===== src/rtl/pipelined_carry_skip_adder.sv =====
// -----------------------------------------------------------------------------
// pipelined_carry_skip_adder
//
// Pipelined adder/subtractor for wide datapaths. The operand word is cut into
// STAGES equal segments; segment k is summed in pipeline stage k by a chain of
// carry-skip blocks, and the carry between segments is registered. Each token
// carries its unprocessed upper A bits, the conditioned B operand and the
// finished lower result bits, so the final word leaves the last stage aligned.
// A single global advance enable gives one operation per cycle with full
// valid/ready backpressure.
//
// Parameters:
//   DATA_WIDTH  - operand/result width in bits
//   BLOCK_WIDTH - bits per carry-skip block
//   STAGES      - pipeline segments == latency in cycles
//                 (DATA_WIDTH must be a multiple of BLOCK_WIDTH*STAGES)
//
// Ports:
//   clk_i        in   clock
//   rst_n_i      in   asynchronous active-low reset
//   operand_A_i  in   first operand
//   operand_B_i  in   second operand
//   carry_i      in   carry-in (add) / borrow-in (subtract)
//   subtract_i   in   0: A+B+carry_i   1: A-B-carry_i
//   valid_i      in   input operation valid
//   ready_o      out  adder accepts input this cycle (combinational from ready_i)
//   result_o     out  registered result, modulo 2^DATA_WIDTH
//   carry_o      out  raw carry out of the MSB (subtract: 1 = no borrow)
//   valid_o      out  result_o/carry_o valid
//   ready_i      in   downstream accepts the result
//   overflow_o   out  signed overflow, aligned with result_o
//                     (present only when OVERFLOW_FLAG_EN is defined)
//
// Build option: define OVERFLOW_FLAG_EN to add the overflow_o output.
// -----------------------------------------------------------------------------
module pipelined_carry_skip_adder #(
    parameter int DATA_WIDTH  = 32,
    parameter int BLOCK_WIDTH = 4,
    parameter int STAGES      = 2
) (
    input  logic                  clk_i,
    input  logic                  rst_n_i,
    input  logic [DATA_WIDTH-1:0] operand_A_i,
    input  logic [DATA_WIDTH-1:0] operand_B_i,
    input  logic                  carry_i,
    input  logic                  subtract_i,
    input  logic                  valid_i,
    output logic                  ready_o,
    output logic [DATA_WIDTH-1:0] result_o,
    output logic                  carry_o,
    output logic                  valid_o,
    input  logic                  ready_i
`ifdef OVERFLOW_FLAG_EN
    ,
    output logic                  overflow_o
`endif
);

    localparam int SEG  = DATA_WIDTH / STAGES;   // bits handled per stage
    localparam int NBLK = SEG / BLOCK_WIDTH;     // carry-skip blocks per stage

    if (STAGES < 1 || BLOCK_WIDTH < 1 ||
        (DATA_WIDTH % (BLOCK_WIDTH * STAGES)) != 0) begin : g_bad_params
        $error("pipelined_carry_skip_adder: DATA_WIDTH must be a multiple of BLOCK_WIDTH*STAGES");
    end

    // One in-flight operation. 'word' holds finished result bits below the
    // current segment and untouched A bits above it; 'carry' is the carry
    // into the next segment (after the last stage: the MSB carry-out).
    typedef struct packed {
        logic                  valid;
        logic                  carry;
        logic [DATA_WIDTH-1:0] b;
        logic [DATA_WIDTH-1:0] word;
    } token_t;

    // -------------------------------------------------------------------------
    // Carry-skip segment adder: returns {carry_out, sum}.
    // A block whose bits all propagate forwards its own carry-in directly, so
    // a long propagate run costs one mux per block rather than a full ripple.
    // -------------------------------------------------------------------------
    function automatic logic [SEG:0] csk_segment(
        input logic [SEG-1:0] a,
        input logic [SEG-1:0] b,
        input logic           cin
    );
        logic [SEG-1:0] sum;
        logic           carry;
        logic           blk_cin;
        logic           blk_prop;
        logic           p;
        // NOTE: blocking assignments here model the ripple inside a block;
        // each bit must see the carry just produced by the bit below it.
        sum   = '0;
        carry = cin;
        for (int blk = 0; blk < NBLK; blk++) begin
            blk_cin  = carry;
            blk_prop = 1'b1;
            for (int i = 0; i < BLOCK_WIDTH; i++) begin
                p                         = a[blk*BLOCK_WIDTH + i] ^ b[blk*BLOCK_WIDTH + i];
                sum[blk*BLOCK_WIDTH + i]  = p ^ carry;
                carry                     = (a[blk*BLOCK_WIDTH + i] & b[blk*BLOCK_WIDTH + i]) | (p & carry);
                blk_prop                  = blk_prop & p;
            end
            if (blk_prop) begin
                carry = blk_cin;          // skip path
            end
        end
        return {carry, sum};
    endfunction

    // -------------------------------------------------------------------------
    // Operand conditioning: subtraction is A + ~B + ~borrow.
    // -------------------------------------------------------------------------
    logic [DATA_WIDTH-1:0] b_cond;
    logic                  cin_cond;

    assign b_cond   = subtract_i ? ~operand_B_i : operand_B_i;
    assign cin_cond = subtract_i ? ~carry_i     : carry_i;

    // -------------------------------------------------------------------------
    // Pipeline
    // -------------------------------------------------------------------------
    token_t         pipe_q   [STAGES];
    token_t         pipe_d   [STAGES];
    token_t         stage_in [STAGES];
    logic [SEG:0]   seg_res  [STAGES];
    logic           en;

    // The whole pipe moves together; it only stalls when the output holds a
    // valid result the consumer is not taking.
    assign en      = ready_i | ~pipe_q[STAGES-1].valid;
    assign ready_o = en;

    always_comb begin
        // NOTE: every element is assigned on every pass through this block,
        // so no latch can be inferred for stage_in, seg_res or pipe_d.
        stage_in[0] = '{valid: valid_i, carry: cin_cond, b: b_cond, word: operand_A_i};
        for (int k = 1; k < STAGES; k++) begin
            stage_in[k] = pipe_q[k-1];
        end
        for (int k = 0; k < STAGES; k++) begin
            seg_res[k] = csk_segment(stage_in[k].word[k*SEG +: SEG],
                                     stage_in[k].b[k*SEG +: SEG],
                                     stage_in[k].carry);
            pipe_d[k]                     = stage_in[k];
            pipe_d[k].word[k*SEG +: SEG]  = seg_res[k][SEG-1:0];
            pipe_d[k].carry               = seg_res[k][SEG];
        end
    end

    always_ff @(posedge clk_i or negedge rst_n_i) begin
        if (!rst_n_i) begin
            // NOTE: data registers are cleared along with the valid bits so
            // result_o/carry_o read 0 out of reset instead of stale data.
            for (int k = 0; k < STAGES; k++) begin
                pipe_q[k] <= '0;
            end
        end else if (en) begin
            // NOTE: non-blocking so every stage samples its predecessor's
            // pre-edge value and tokens move exactly one stage per clock.
            for (int k = 0; k < STAGES; k++) begin
                pipe_q[k] <= pipe_d[k];
            end
        end
    end

    assign result_o = pipe_q[STAGES-1].word;
    assign carry_o  = pipe_q[STAGES-1].carry;
    assign valid_o  = pipe_q[STAGES-1].valid;

`ifdef OVERFLOW_FLAG_EN
    // -------------------------------------------------------------------------
    // Signed overflow = carry into MSB ^ carry out of MSB. The carry into the
    // MSB is recovered from the MSB sum bit: c_in = a ^ b ^ s.
    // -------------------------------------------------------------------------
    logic ovf_d;
    logic ovf_q;

    assign ovf_d = seg_res[STAGES-1][SEG]
                 ^ stage_in[STAGES-1].word[DATA_WIDTH-1]
                 ^ stage_in[STAGES-1].b[DATA_WIDTH-1]
                 ^ seg_res[STAGES-1][SEG-1];

    always_ff @(posedge clk_i or negedge rst_n_i) begin
        if (!rst_n_i) begin
            ovf_q <= 1'b0;
        end else if (en) begin
            ovf_q <= ovf_d;
        end
    end

    assign overflow_o = ovf_q;
`endif

endmodule


===== config.mk =====
export PLATFORM = asap7
export DESIGN_NAME = pipelined_carry_skip_adder
export DESIGN_NICKNAME = d
export VERILOG_FILES = /design/src/rtl/pipelined_carry_skip_adder.sv
export SDC_FILE = /design/constraint.sdc
export NUM_CORES = 1
export LEC_CHECK = 0
export ABC_AREA = 1
export CAP_MARGIN = 20
export CORE_MARGIN = 1
export CORE_UTILIZATION = 35
export CORNER = WC
export CTS_CLUSTER_DIAMETER = 10
export DETAILED_ROUTE_END_ITERATION = 12
export DONT_BUFFER_PORTS = 1
export HOLD_SLACK_MARGIN = 3.0
export PLACE_DENSITY = 0.49
export SETUP_SLACK_MARGIN = 5.0
export SLEW_MARGIN = 10
export SYNTH_ARGS = -nofsm -noshare
export SYNTH_HDL_FRONTEND = slang
export SYNTH_SLANG_ARGS = --single-unit

===== constraint.sdc =====
# times in ps, capacitances in fF
create_clock -name clk_i -period 2100 [get_ports clk_i]
set_clock_uncertainty 5 [all_clocks]
set_input_delay 420 -clock clk_i [delete_from_list [all_inputs] [get_ports clk_i]]
set_output_delay 420 -clock clk_i [all_outputs]
set_load 5 [all_outputs]

==> report_table.html, run 1 <==
<table>
<tr><th>Metric</th><th>Value</th></tr>
<tr><th colspan="2">Yosys</th></tr>
<tr><td>Ranking of synthesized cells by area</td><td>DFFASRHQNx1_ASAP7_75t_R, OAI21x1_ASAP7_75t_R, FAx1_ASAP7_75t_R</td></tr>
<tr><td>Summed instance area of the synthesized netlist</td><td>71.2 sq um</td></tr>
<tr><td>Post-synth top area cell</td><td>DFFASRHQNx1_ASAP7_75t_R</td></tr>
<tr><td>Synthesized flop and latch total</td><td>84</td></tr>
<tr><td>Area share of the largest cell type after synthesis</td><td>44.7%</td></tr>
<tr><td>Post-synthesis area per instance</td><td>0.146 sq um</td></tr>
<tr><td>Cells after synthesis</td><td>487</td></tr>
<tr><td>Ys Warns</td><td>1</td></tr>
<tr><td>Post-synth cell types</td><td>14</td></tr>
<tr><td>Part of the Yosys area used for sequential elements</td><td>44.7%</td></tr>
<tr><th colspan="2">Cells and area</th></tr>
<tr><td>Share of final-layout standard cells stronger than drive strength 1</td><td>8.26%</td></tr>
<tr><td>Signed area change from the synthesized netlist to the final layout</td><td>5.59%</td></tr>
<tr><td>Area of the multi-input gates</td><td>29.7 sq um</td></tr>
<tr><td>Antenna cells</td><td>0</td></tr>
<tr><td>Net count of the finished layout</td><td>631</td></tr>
<tr><td>FILL cells</td><td>1,000</td></tr>
<tr><td>FF/Latch Area</td><td>31.8 sq um</td></tr>
<tr><th colspan="2">Clocking</th></tr>
<tr><td>H-tree Lvls</td><td>3</td></tr>
<tr><td>CTS Hold Bufs</td><td>0</td></tr>
<tr><td>Clock tree from TritonCTS</td><td>built</td></tr>
<tr><td>Longest Clk Path Bufs</td><td>2</td></tr>
<tr><td>Number of buffers added for setup after CTS</td><td>0</td></tr>
<tr><td>Clock Root Buffer</td><td>BUFx4_ASAP7_75t_R</td></tr>
<tr><td>CTS Buf Count</td><td>9</td></tr>
<tr><td>Number of gates given a new drive strength after cts</td><td>0</td></tr>
<tr><td>Clock-pin slew on the worst setup and hold paths</td><td>40 ps</td></tr>
<tr><td>Clock latency on the worst-skew pair</td><td>95 ps</td></tr>
<tr><td>Clock tree sinks</td><td>84</td></tr>
<tr><th colspan="2">Worst setup path</th></tr>
<tr><td>Type of the worst setup path</td><td>input port to flip-flop</td></tr>
<tr><td>Startpoint class of the critical path</td><td>input port</td></tr>
<tr><td>Library cell appearing most often on the critical path</td><td>FAx1_ASAP7_75t_R</td></tr>
<tr><td>Crit-path max FO</td><td>33</td></tr>
<tr><td>Data arrival at the endpoint of the critical path</td><td>1591 ps</td></tr>
<tr><td>Critical path required time</td><td>2151 ps</td></tr>
<tr><td>Register-to-Register Path Depth</td><td>33</td></tr>
<tr><td>Slowest CP cell</td><td>FAx1_ASAP7_75t_R</td></tr>
<tr><td>Largest incremental delay on the critical path</td><td>91 ps</td></tr>
<tr><td>Endpoint class of the critical path</td><td>flip-flop</td></tr>
<tr><th colspan="2">Floorplan</th></tr>
<tr><td>Starting Density</td><td>35.7%</td></tr>
<tr><td>Number of placement rows</td><td>52</td></tr>
<tr><td>Area of the core region</td><td>199 sq um</td></tr>
<tr><td>Die area</td><td>264 sq um</td></tr>
<tr><td>Die Span Y</td><td>16.3 microns</td></tr>
<tr><td>Die extent in x</td><td>16.3 microns</td></tr>
<tr><td>Io pins</td><td>105</td></tr>
<tr><th colspan="2">Timing</th></tr>
<tr><td>Least-Margin Pin Slew</td><td>251 ps</td></tr>
<tr><td>Final TNS setup</td><td>0 ps</td></tr>
<tr><td>Setup repair after global routing missed its margin</td><td>false</td></tr>
<tr><td>Endpoints failing setup</td><td>0</td></tr>
<tr><td>Final worst-path cycle share</td><td>73.3%</td></tr>
<tr><td>Final critical delay including setup and external delays</td><td>1540 ps</td></tr>
<tr><td>Final hold violation count</td><td>0</td></tr>
<tr><td>Achievable clock frequency</td><td>0.649 GHz</td></tr>
<tr><td>Number of max-slew violations in the final report</td><td>0</td></tr>
<tr><td>Worst rel slew slack</td><td>21.6%</td></tr>
<tr><th colspan="2">Outcome</th></tr>
<tr><td>Result of the run</td><td>complete, no violations</td></tr>
<tr><th colspan="2">Drt</th></tr>
<tr><td>First-iteration detailed-routing DRC count</td><td>106</td></tr>
<tr><td>Via/cell ratio</td><td>5.82</td></tr>
<tr><td>Mean routed wirelength per cell</td><td>1.91 microns</td></tr>
<tr><td>Total via count after detailed routing</td><td>3,707</td></tr>
<tr><td>Wire length reported by the detailed router</td><td>1220 microns</td></tr>
<tr><td>Routed Antenna Nets</td><td>0</td></tr>
<tr><td>Post-detailed-route DRC marker count</td><td>0</td></tr>
<tr><td>Number of iterations in the first detailed-routing pass</td><td>4</td></tr>
<tr><th colspan="2">Pwr</th></tr>
<tr><td>Reported leakage power</td><td>527 nW</td></tr>
<tr><td>Power density cells</td><td>1690 nW/um^2</td></tr>
<tr><td>Final total power</td><td>0.000127 W</td></tr>
<tr><td>Worst voltage drop across the vdd grid</td><td>0.331 mV</td></tr>
<tr><th colspan="2">Job</th></tr>
<tr><td>Count of max-cap constraint violations</td><td>0</td></tr>
<tr><th colspan="2">Global routing</th></tr>
<tr><td>Remaining global-route overflow</td><td>0</td></tr>
<tr><td>Overall routing resource usage</td><td>5.90%</td></tr>
<tr><td>First-pass GRT wire length</td><td>1930 microns</td></tr>
<tr><td>Vias in the first global route</td><td>3,538</td></tr>
<tr><td>Pin count of the biggest net entering global routing</td><td>85</td></tr>
<tr><th colspan="2">Placed design</th></tr>
<tr><td>Total of buffers placed on input and output ports</td><td>0</td></tr>
<tr><td>Placed wire-length estimate</td><td>887 microns</td></tr>
<tr><td>Weighted congestion reported at the end of routability-driven placement</td><td>0.541</td></tr>
<tr><th colspan="2">Worst hold path</th></tr>
<tr><td>Number of cells traversed by the worst hold path</td><td>1</td></tr>
<tr><td>HP Class</td><td>flip-flop to flip-flop</td></tr>
</table>
## logic make-up (layout without fill, tap and decap cells)
| group | Yosys count | in the layout | synth area share (%) |
|---|---|---|---|
| AO/OA/AOI/OAI | 102 | 102 | 16.7 |
| XOR/XNOR | 33 | 33 | 7.64 |
| adder cells (fa/ha/maj) | 32 | 32 | 9.17 |
| buffers and inverters | 169 | 132 | 13.5 |
| other | 1 | 84 | 0.0614 |
| AND/OR/NAND/NOR | 66 | 66 | 8.19 |
| flip-flops | 84 | 84 | 44.7 |
## cells in the final DEF (no fill, tap or decap)
master                   synthesis  routed
INVx1_ASAP7_75t_R              113     112
OAI21x1_ASAP7_75t_R            102     102
DFFASRHQNx1_ASAP7_75t_R         84      84
TIEHIx1_ASAP7_75t_R              1      84
NAND2x1_ASAP7_75t_R             65      65
FAx1_ASAP7_75t_R                32      32
XOR2x2_ASAP7_75t_R              16      16
XNOR2x1_ASAP7_75t_R             10      10
BUFx4_ASAP7_75t_R                0       9
XNOR2x2_ASAP7_75t_R              7       7
BUFx2_ASAP7_75t_R               36       3
INVx4_ASAP7_75t_R                0       2
NOR2x2_ASAP7_75t_R               1       1
INVx2_ASAP7_75t_R                0       1
BUFx10_ASAP7_75t_R               0       1
INVx3_ASAP7_75t_R                0       1
BUFx8_ASAP7_75t_R                0       1
BUFx5_ASAP7_75t_R                0       1
BUFx3_ASAP7_75t_R               11       1
## metrics by stage
step                hold WS [ps]  std cells  instance area [sq um]  worst slack (ps)  utilization, %
floorplan                   73.6        570                   74.8               445               -
global placement            75.9        622                   73.6               470            36.9
detailed placement          76.8        622                   73.6               453            36.9
CTS                         76.0        637                   75.2               555            37.7
global route                76.5        637                   75.2               486            37.7
finish                      74.7        637                   75.2               560            37.7
## area by class of cell
type | count | share of cell area, %
tie cells | 84 | 4.89
multi-input cells | 233 | 39.5
clock inverters | 3 | 0.330
inverters | 113 | 6.59
repair buffers | 4 | 0.465
flip-flops and latches | 84 | 42.4
clock buffers | 12 | 1.82
well taps | 104 | 4.03
## metal layers
metal	vias up	part of all wire (%)	global-route usage (%)	wire length [microns]
M7	-	0	0	0
M5	0	7.8	3.06	95
M3	210	43	9.70	519
M4	79	9.5	2.68	115
M1	1312	-	-	-
M6	0	0	0	0
M2	2106	40	14.1	484
## report_power, final
part	switching, W	internal, W
Combinational	0.0000361	0.0000154
Clock	0.0000127	0.00000975
Sequential	0.00000454	0.0000483
Total	0.0000534	0.0000735
## synth_stat cells
master and n:
BUFx2_ASAP7_75t_R 36, BUFx3_ASAP7_75t_R 11, BUFx4f_ASAP7_75t_R 8, BUFx6f_ASAP7_75t_R 1, DFFASRHQNx1_ASAP7_75t_R 84, FAx1_ASAP7_75t_R 32
INVx1_ASAP7_75t_R 113, NAND2x1_ASAP7_75t_R 65, NOR2x2_ASAP7_75t_R 1, OAI21x1_ASAP7_75t_R 102, TIEHIx1_ASAP7_75t_R 1, XNOR2x1_ASAP7_75t_R 10
XNOR2x2_ASAP7_75t_R 7, XOR2x2_ASAP7_75t_R 16
## worst max-delay path, delay by kind of cell
| kind | cells | cell delay, ps |
|---|---|---|
| buffers and inverters | 14 | 406 |
| adders and majority gates | 16 | 667 |
| xor gates and xnor gates | 1 | 43 |
| AOI/OAI and AO/OA | 2 | 50 |
## path summary, 6_finish.rpt
kind                                  start      endpoint  slack [ps]
worst min-delay path             pipe_q[89]    pipe_q[89]          75
max in group asynchronous           rst_n_i  result_o[15]        1767
worst max-delay path             subtract_i    pipe_d[15]         560
worst min register to register   pipe_q[89]    pipe_q[89]          75
min in group asynchronous           rst_n_i    pipe_q[94]         283
worst max register to register  pipe_q[130]  result_o[31]         891
## state kept, by name (all words and copies together) (netlist names)
name / cells
valid_o: 1
pipe_q: 17
pipe_d: 33
result_o: 32
carry_o: 1
Note: power is estimated with default switching activity, not from simulation.
==> inputs of run 2 (changes only) <==
PLACE_DENSITY = 0.51   (was 0.49)
clock period = 1370 ps   (was 2100 ps; I/O delays follow)
==> run 2 against run 1 <==
Effect of this change:
- design area increased by 0.16%
- non-clock buffer count is the same
- first-iteration DRC count down 12%
- cell count increased by 0.16%
- die area unchanged
- critical path depth unchanged
- via count is 1.5% lower
- sequential cell count did not move
- combinational power grew 53%
- register-to-register slack got worse by 740 ps
==> report_table.html, run 2 (same netlist as run 1, synthesis figures left out) <==
<table>
<tr><th>Metric</th><th>Value</th></tr>
<tr><th colspan="2">Clocking</th></tr>
<tr><td>Clock latency on the worst-skew pair</td><td>95 ps (about the same)</td></tr>
<tr><td>Clock Root Buffer</td><td>BUFx4_ASAP7_75t_R (unchanged)</td></tr>
<tr><td>Clock tree from TritonCTS</td><td>built (unchanged)</td></tr>
<tr><td>Longest Clk Path Bufs</td><td>2 (unchanged)</td></tr>
<tr><td>CTS Hold Bufs</td><td>0 (unchanged)</td></tr>
<tr><td>Number of gates given a new drive strength after cts</td><td>0 (unchanged)</td></tr>
<tr><td>Clock-pin slew on the worst setup and hold paths</td><td>40 ps (about the same)</td></tr>
<tr><td>Clock tree sinks</td><td>84 (unchanged)</td></tr>
<tr><td>CTS Buf Count</td><td>9 (unchanged)</td></tr>
<tr><td>Number of buffers added for setup after CTS</td><td>0 (unchanged)</td></tr>
<tr><td>H-tree Lvls</td><td>3 (unchanged)</td></tr>
<tr><th colspan="2">Worst setup path</th></tr>
<tr><td>Critical path required time</td><td>1423 ps (was 2151 ps)</td></tr>
<tr><td>Endpoint class of the critical path</td><td>flip-flop (unchanged)</td></tr>
<tr><td>Library cell appearing most often on the critical path</td><td>FAx1_ASAP7_75t_R (unchanged)</td></tr>
<tr><td>Crit-path max FO</td><td>33 (unchanged)</td></tr>
<tr><td>Data arrival at the endpoint of the critical path</td><td>1405 ps (was 1591 ps)</td></tr>
<tr><td>Largest incremental delay on the critical path</td><td>88 ps (was 91 ps)</td></tr>
<tr><td>Slowest CP cell</td><td>FAx1_ASAP7_75t_R (unchanged)</td></tr>
<tr><td>Type of the worst setup path</td><td>input port to flip-flop (unchanged)</td></tr>
<tr><td>Startpoint class of the critical path</td><td>input port (unchanged)</td></tr>
<tr><th colspan="2">Floorplan</th></tr>
<tr><td>Die extent in x</td><td>16.3 microns (unchanged)</td></tr>
<tr><td>Die area</td><td>264 sq um (unchanged)</td></tr>
<tr><td>Starting Density</td><td>35.7% (unchanged)</td></tr>
<tr><td>Area of the core region</td><td>199 sq um (unchanged)</td></tr>
<tr><td>Die Span Y</td><td>16.3 microns (unchanged)</td></tr>
<tr><td>Number of placement rows</td><td>52 (unchanged)</td></tr>
<tr><td>Io pins</td><td>105 (unchanged)</td></tr>
<tr><th colspan="2">Drt</th></tr>
<tr><td>Wire length reported by the detailed router</td><td>1190 microns (was 1220 microns)</td></tr>
<tr><td>Routed length on M4</td><td>90 microns (was 115 microns)</td></tr>
<tr><td>Mean routed wirelength per cell</td><td>1.86 microns (was 1.91 microns)</td></tr>
<tr><td>Via/cell ratio</td><td>5.72 (was 5.82)</td></tr>
<tr><td>Sum of routed wire segments on M2</td><td>479 microns (was 484 microns)</td></tr>
<tr><td>Routed Antenna Nets</td><td>0 (unchanged)</td></tr>
<tr><td>Total via count after detailed routing</td><td>3,652 (was 3,707)</td></tr>
<tr><td>M3 wire len</td><td>514 microns (was 519 microns)</td></tr>
<tr><td>Post-detailed-route DRC marker count</td><td>0 (unchanged)</td></tr>
<tr><td>Number of iterations in the first detailed-routing pass</td><td>3 (was 4)</td></tr>
<tr><td>First-iteration detailed-routing DRC count</td><td>93 (was 106)</td></tr>
<tr><th colspan="2">Placed design</th></tr>
<tr><td>Placed wire-length estimate</td><td>869 microns (was 887 microns)</td></tr>
<tr><td>Weighted congestion reported at the end of routability-driven placement</td><td>0.549 (was 0.541)</td></tr>
<tr><td>Post-Place Cell Area</td><td>73.6 sq um (about the same)</td></tr>
<tr><td>Total of buffers placed on input and output ports</td><td>0 (unchanged)</td></tr>
<tr><th colspan="2">Global routing</th></tr>
<tr><td>Pin count of the biggest net entering global routing</td><td>85 (unchanged)</td></tr>
<tr><td>M4 Usage GRT</td><td>2.40% (was 2.68%)</td></tr>
<tr><td>Global-route track usage on M2</td><td>13.4% (was 14.1%)</td></tr>
<tr><td>Overall routing resource usage</td><td>5.78% (was 5.90%)</td></tr>
<tr><td>Fraction of M3 tracks used by global routing</td><td>9.78% (was 9.70%)</td></tr>
<tr><td>Most congested layer reported by global routing</td><td>M2 (unchanged)</td></tr>
<tr><td>First-pass GRT wire length</td><td>1910 microns (was 1930 microns)</td></tr>
<tr><td>Vias in the first global route</td><td>3,592 (was 3,538)</td></tr>
<tr><td>Remaining global-route overflow</td><td>0 (unchanged)</td></tr>
<tr><th colspan="2">Cells and area</th></tr>
<tr><td>Share of final-layout standard cells stronger than drive strength 1</td><td>8.43% (was 8.26%)</td></tr>
<tr><td>Leading cell type in the layout, fill and taps excluded</td><td>INVx1_ASAP7_75t_R (unchanged)</td></tr>
<tr><td>Commonest cells after routing, fill and taps aside</td><td>INVx1_ASAP7_75t_R, OAI21x1_ASAP7_75t_R, DFFASRHQNx1_ASAP7_75t_R, TIEHIx1_ASAP7_75t_R, NAND2x1_ASAP7_75t_R (unchanged)</td></tr>
<tr><td>Area of all placed cells without fillers</td><td>75.3 sq um (was 75.2 sq um)</td></tr>
<tr><td>FILL cells</td><td>1,006 (was 1,000)</td></tr>
<tr><td>Signed area change from the synthesized netlist to the final layout</td><td>5.75% (was 5.59%)</td></tr>
<tr><td>Antenna cells</td><td>0 (unchanged)</td></tr>
<tr><td>Utilization after layout</td><td>37.8% (was 37.7%)</td></tr>
<tr><td>Net count of the finished layout</td><td>631 (unchanged)</td></tr>
<tr><td>Max FFs per register</td><td>33 (unchanged)</td></tr>
<tr><th colspan="2">Timing</th></tr>
<tr><td>Final critical delay including setup and external delays</td><td>1352 ps</td></tr>
<tr><td>Smallest hold slack</td><td>70.9 ps (was 74.7 ps)</td></tr>
<tr><td>Endpoints failing setup</td><td>0 (unchanged)</td></tr>
<tr><td>Final TNS setup</td><td>0 ps (unchanged)</td></tr>
<tr><td>Achievable clock frequency</td><td>0.740 GHz</td></tr>
<tr><td>Number of max-slew violations in the final report</td><td>0 (unchanged)</td></tr>
<tr><td>Least-Margin Pin Slew</td><td>254 ps (was 251 ps)</td></tr>
<tr><td>Setup repair after global routing missed its margin</td><td>true (was false)</td></tr>
<tr><td>Final hold violation count</td><td>0 (unchanged)</td></tr>
<tr><td>Final worst-path cycle share</td><td>98.7%</td></tr>
<tr><td>Worst rel slew slack</td><td>20.6% (was 21.6%)</td></tr>
<tr><th colspan="2">Job</th></tr>
<tr><td>Count of max-cap constraint violations</td><td>0 (unchanged)</td></tr>
<tr><th colspan="2">Pwr</th></tr>
<tr><td>Power density cells</td><td>2600 nW/um^2 (was 1690 nW/um^2)</td></tr>
<tr><td>Reported leakage power</td><td>530 nW (was 527 nW)</td></tr>
<tr><td>Final total power</td><td>0.000196 W (was 0.000127 W)</td></tr>
<tr><td>Worst voltage drop across the vdd grid</td><td>0.563 mV (was 0.331 mV)</td></tr>
<tr><th colspan="2">Worst hold path</th></tr>
<tr><td>HP Class</td><td>flip-flop to flip-flop (unchanged)</td></tr>
<tr><th colspan="2">Outcome</th></tr>
<tr><td>Result of the run</td><td>complete, no violations (unchanged)</td></tr>
</table>
## run 2: cell types whose count changed in the layout (fill, tap and decap cells not counted)
cell                change
BUFx6f_ASAP7_75t_R      +1
BUFx2_ASAP7_75t_R       -1
INVx5_ASAP7_75t_R       +1
INVx3_ASAP7_75t_R       +2
INVx4_ASAP7_75t_R       -1
BUFx5_ASAP7_75t_R       -1
## run 2: worst paths after layout
check / from / endpoint / slack, ps / depth (start not counted)
max: subtract_i / pipe_d[15] / 18 / 33
min: pipe_d[0] / result_o[0] / 71 / 1
max reg2reg: pipe_q[130] / result_o[31] / 154 / 33
min reg2reg: pipe_d[0] / result_o[0] / 71 / 1
max in group asynchronous: rst_n_i / pipe_d[13] / 1178 / 0
min in group asynchronous: rst_n_i / pipe_q[93] / 136 / 0
## run 2: final cells by class
| type | instances | area [sq um] | area share [%] |
|---|---|---|---|
| Clock inverter | 5 | 0.408 | 0.542 |
| Timing Repair Buffer | 4 | 0.379 | 0.503 |
| Sequential cell | 84 | 31.8 | 42.3 |
| Tie cell | 84 | 3.67 | 4.88 |
| Tap cell | 104 | 3.03 | 4.03 |
| Multi-Input combinational cell | 233 | 29.7 | 39.4 |
| Clock buffer | 11 | 1.30 | 1.72 |
| Inverter | 113 | 4.96 | 6.58 |
## run 2: critical path: cells and delay by family
kind / cells / cell delay, ps
adders and majority gates: 16 / 635
buffers and inverters: 14 / 399
AOI/OAI and AO/OA: 2 / 50
xor gates and xnor gates: 1 / 43
## run 2: metrics by stage
| step | std cells | worst slack (ps) |
|---|---|---|
| floorplan | 570 | -84.2 |
| global placement | 622 | -88.0 |
| detailed placement | 622 | -100 |
| CTS | 638 | 2.24 |
| global route | 638 | -48.6 |
| finish | 638 | 17.8 |
## run 2: power by group
group,internal (W),switching [W],leakage (nW)
logic,0.0000236,0.0000552,299
registers,0.0000741,0.00000693,202
clock network,0.0000150,0.0000205,28.8
## run 2: per-layer routing
metal | vias up | share of wire, %
M1 | 1317 | -
M2 | 2088 | 40
M3 | 173 | 43
M4 | 74 | 7.6
M5 | 0 | 8.7
M6 | 0 | 0
M7 | - | 0
==> inputs of run 3 (changes only) <==
RECOVER_POWER = 100   (was unset)
==> run 3 against run 2 <==
Effect of this change:
- the flow now finishes with violations (max-slew violations)
- critical path type unchanged
- fmax stayed put
- highest routed layer unchanged
- sequential share of layout area hardly changed
- sequential power hardly changed
- setup slack hardly changed
- largest power group unchanged
- via count hardly changed
- wire length stayed put
- cell count stayed put
- clock power hardly changed
==> report_table.html, run 3 (same netlist as run 1, synthesis figures left out) <==
<table>
<tr><th>Metric</th><th>Value</th></tr>
<tr><th colspan="2">Floorplan</th></tr>
<tr><td>Die Span Y</td><td>16.3 microns (unchanged)</td></tr>
<tr><td>Io pins</td><td>105 (unchanged)</td></tr>
<tr><td>Die extent in x</td><td>16.3 microns (unchanged)</td></tr>
<tr><td>Starting Density</td><td>35.7% (unchanged)</td></tr>
<tr><td>Area of the core region</td><td>199 sq um (unchanged)</td></tr>
<tr><td>Die area</td><td>264 sq um (unchanged)</td></tr>
<tr><td>Number of placement rows</td><td>52 (unchanged)</td></tr>
<tr><th colspan="2">Pwr</th></tr>
<tr><td>Reported leakage power</td><td>527 nW (was 530 nW)</td></tr>
<tr><td>Power density cells</td><td>2620 nW/um^2 (was 2600 nW/um^2)</td></tr>
<tr><td>Worst voltage drop across the vdd grid</td><td>0.565 mV (was 0.563 mV)</td></tr>
<tr><td>Final total power</td><td>0.000197 W (was 0.000196 W)</td></tr>
<tr><th colspan="2">Worst setup path</th></tr>
<tr><td>Library cell appearing most often on the critical path</td><td>FAx1_ASAP7_75t_R (unchanged)</td></tr>
<tr><td>Slowest CP cell</td><td>FAx1_ASAP7_75t_R (unchanged)</td></tr>
<tr><td>Startpoint class of the critical path</td><td>input port (unchanged)</td></tr>
<tr><td>Crit-path max FO</td><td>33 (unchanged)</td></tr>
<tr><td>Type of the worst setup path</td><td>input port to flip-flop (unchanged)</td></tr>
<tr><td>Largest incremental delay on the critical path</td><td>88 ps (about the same)</td></tr>
<tr><td>Critical path required time</td><td>1423 ps (about the same)</td></tr>
<tr><td>Endpoint class of the critical path</td><td>flip-flop (unchanged)</td></tr>
<tr><td>Data arrival at the endpoint of the critical path</td><td>1405 ps (about the same)</td></tr>
<tr><th colspan="2">Drt</th></tr>
<tr><td>Routed Antenna Nets</td><td>0 (unchanged)</td></tr>
<tr><td>Number of iterations in the first detailed-routing pass</td><td>3 (unchanged)</td></tr>
<tr><td>Total via count after detailed routing</td><td>3,651 (was 3,652)</td></tr>
<tr><td>First-iteration detailed-routing DRC count</td><td>93 (unchanged)</td></tr>
<tr><td>Mean routed wirelength per cell</td><td>1.86 microns (unchanged)</td></tr>
<tr><td>Wire length reported by the detailed router</td><td>1190 microns (unchanged)</td></tr>
<tr><td>Via/cell ratio</td><td>5.72 (about the same)</td></tr>
<tr><td>Sum of routed wire segments on M2</td><td>479 microns (unchanged)</td></tr>
<tr><td>Routed length on M4</td><td>90 microns (unchanged)</td></tr>
<tr><td>M3 wire len</td><td>514 microns (unchanged)</td></tr>
<tr><td>Post-detailed-route DRC marker count</td><td>0 (unchanged)</td></tr>
<tr><th colspan="2">Placed design</th></tr>
<tr><td>Weighted congestion reported at the end of routability-driven placement</td><td>0.549 (unchanged)</td></tr>
<tr><td>Total of buffers placed on input and output ports</td><td>0 (unchanged)</td></tr>
<tr><td>Worst setup slack before clock tree synthesis</td><td>-100 ps (unchanged)</td></tr>
<tr><td>Placed Cells incl. Taps</td><td>622 (unchanged)</td></tr>
<tr><td>Placed wire-length estimate</td><td>869 microns (unchanged)</td></tr>
<tr><th colspan="2">Clocking</th></tr>
<tr><td>Longest Clk Path Bufs</td><td>2 (unchanged)</td></tr>
<tr><td>Clock tree from TritonCTS</td><td>built (unchanged)</td></tr>
<tr><td>CTS Buf Count</td><td>9 (unchanged)</td></tr>
<tr><td>Clock tree sinks</td><td>84 (unchanged)</td></tr>
<tr><td>Clock-pin slew on the worst setup and hold paths</td><td>40 ps (about the same)</td></tr>
<tr><td>Clock latency on the worst-skew pair</td><td>95 ps (about the same)</td></tr>
<tr><td>H-tree Lvls</td><td>3 (unchanged)</td></tr>
<tr><td>Number of gates given a new drive strength after cts</td><td>0 (unchanged)</td></tr>
<tr><td>Clock Root Buffer</td><td>BUFx4_ASAP7_75t_R (unchanged)</td></tr>
<tr><td>CTS Hold Bufs</td><td>0 (unchanged)</td></tr>
<tr><td>Number of buffers added for setup after CTS</td><td>0 (unchanged)</td></tr>
<tr><th colspan="2">Cells and area</th></tr>
<tr><td>Leading cell type in the layout, fill and taps excluded</td><td>INVx1_ASAP7_75t_R (unchanged)</td></tr>
<tr><td>Commonest cells after routing, fill and taps aside</td><td>INVx1_ASAP7_75t_R, OAI21x1_ASAP7_75t_R, DFFASRHQNx1_ASAP7_75t_R, TIEHIx1_ASAP7_75t_R, NAND2x1_ASAP7_75t_R (unchanged)</td></tr>
<tr><td>Antenna cells</td><td>0 (unchanged)</td></tr>
<tr><td>Signed area change from the synthesized netlist to the final layout</td><td>5.63% (was 5.75%)</td></tr>
<tr><td>Net count of the finished layout</td><td>631 (unchanged)</td></tr>
<tr><td>Share of final-layout standard cells stronger than drive strength 1</td><td>8.43% (unchanged)</td></tr>
<tr><td>Max FFs per register</td><td>33 (unchanged)</td></tr>
<tr><td>Utilization after layout</td><td>37.7% (was 37.8%)</td></tr>
<tr><td>Number of cells in the finished layout apart from fillers</td><td>638 (unchanged)</td></tr>
<tr><th colspan="2">Timing</th></tr>
<tr><td>Final critical delay including setup and external delays</td><td>1352 ps (about the same)</td></tr>
<tr><td>Final critical-path setup slack</td><td>17.8 ps (about the same)</td></tr>
<tr><td>Final hold violation count</td><td>0 (unchanged)</td></tr>
<tr><td>Number of max-slew violations in the final report</td><td>119 (was 0)</td></tr>
<tr><td>Least-Margin Pin Slew</td><td>628 ps (was 254 ps)</td></tr>
<tr><td>Endpoints failing setup</td><td>0 (unchanged)</td></tr>
<tr><td>Achievable clock frequency</td><td>0.740 GHz (unchanged)</td></tr>
<tr><td>Final worst-path cycle share</td><td>98.7% (about the same)</td></tr>
<tr><td>Worst rel slew slack</td><td>-96.1% (was 20.6%)</td></tr>
<tr><td>Final TNS setup</td><td>0 ps (unchanged)</td></tr>
<tr><td>Setup repair after global routing missed its margin</td><td>true (unchanged)</td></tr>
<tr><th colspan="2">Global routing</th></tr>
<tr><td>First-pass GRT wire length</td><td>1910 microns (unchanged)</td></tr>
<tr><td>Vias in the first global route</td><td>3,592 (unchanged)</td></tr>
<tr><td>Remaining global-route overflow</td><td>0 (unchanged)</td></tr>
<tr><td>Pin count of the biggest net entering global routing</td><td>85 (unchanged)</td></tr>
<tr><td>Overall routing resource usage</td><td>5.78% (unchanged)</td></tr>
<tr><th colspan="2">Outcome</th></tr>
<tr><td>Result of the run</td><td>finished with violations (was complete, no violations)</td></tr>
<tr><td>Violated checks</td><td>max-slew violations</td></tr>
<tr><th colspan="2">Job</th></tr>
<tr><td>Count of max-cap constraint violations</td><td>0 (unchanged)</td></tr>
<tr><th colspan="2">Worst hold path</th></tr>
<tr><td>HP Class</td><td>flip-flop to flip-flop (unchanged)</td></tr>
</table>
[run 3: changes by cell type in the layout (fill, tap and decap cells not counted)]
cell	delta
BUFx2_ASAP7_75t_R	+2
BUFx6f_ASAP7_75t_R	-1
BUFx3_ASAP7_75t_R	-1
[run 3: worst max-delay path, delay by kind of cell]
kind,cells,cell delay (ps)
AO/OA/AOI/OAI,2,50
XOR/XNOR,1,43
adder cells (fa/ha/maj),16,635
buffers and inverters,14,399
[run 3: power breakdown]
group          internal, W  total (W)  switching (W)  leakage [nW]
Sequential       0.0000741  0.0000812     0.00000693           202
Combinational    0.0000246  0.0000801      0.0000552           296
Clock            0.0000150  0.0000355      0.0000205          28.8
[run 3: routing by layer]
layer | GRT usage (%) | share of wire [%] | vias up
M1 | - | - | 1317
M5 | 3.34 | 8.7 | 0
M3 | 9.78 | 43 | 173
M2 | 13.4 | 40 | 2087
M7 | 0 | 0 | -
M4 | 2.40 | 7.6 | 74
M6 | 0 | 0 | 0
[run 3: area by class of cell]
class,count,area [sq um]
fillers,1007,124
flip-flops and latches,84,31.8
multi-input cells,233,29.7
inverters,113,4.96
tie cells,84,3.67
well taps,104,3.03
clock buffers,11,1.30
clock inverters,5,0.408
repair buffers,4,0.292
[run 3: metrics by stage]
stage          cell area, sq um  hold slack (ps)
6_report                   75.2             70.9
5_1_grt                    75.2             75.3
4_1_cts                    75.3             71.4
3_5_place_dp               73.6             76.8
3_3_place_gp               73.6             76.2
2_1_floorplan              75.1             73.6
[run 3: final timing paths]
path                       cells after the start        start  slack [ps]           end
setup / recovery                              33   subtract_i          18    pipe_d[15]
hold / removal                                 1    pipe_d[0]          71   result_o[0]
setup reg to reg                              33  pipe_q[130]         149  result_o[31]
hold reg to reg                                1    pipe_d[0]          71   result_o[0]
max in group asynchronous                      0      rst_n_i        1178    pipe_d[13]
min in group asynchronous                      0      rst_n_i         136    pipe_q[93]
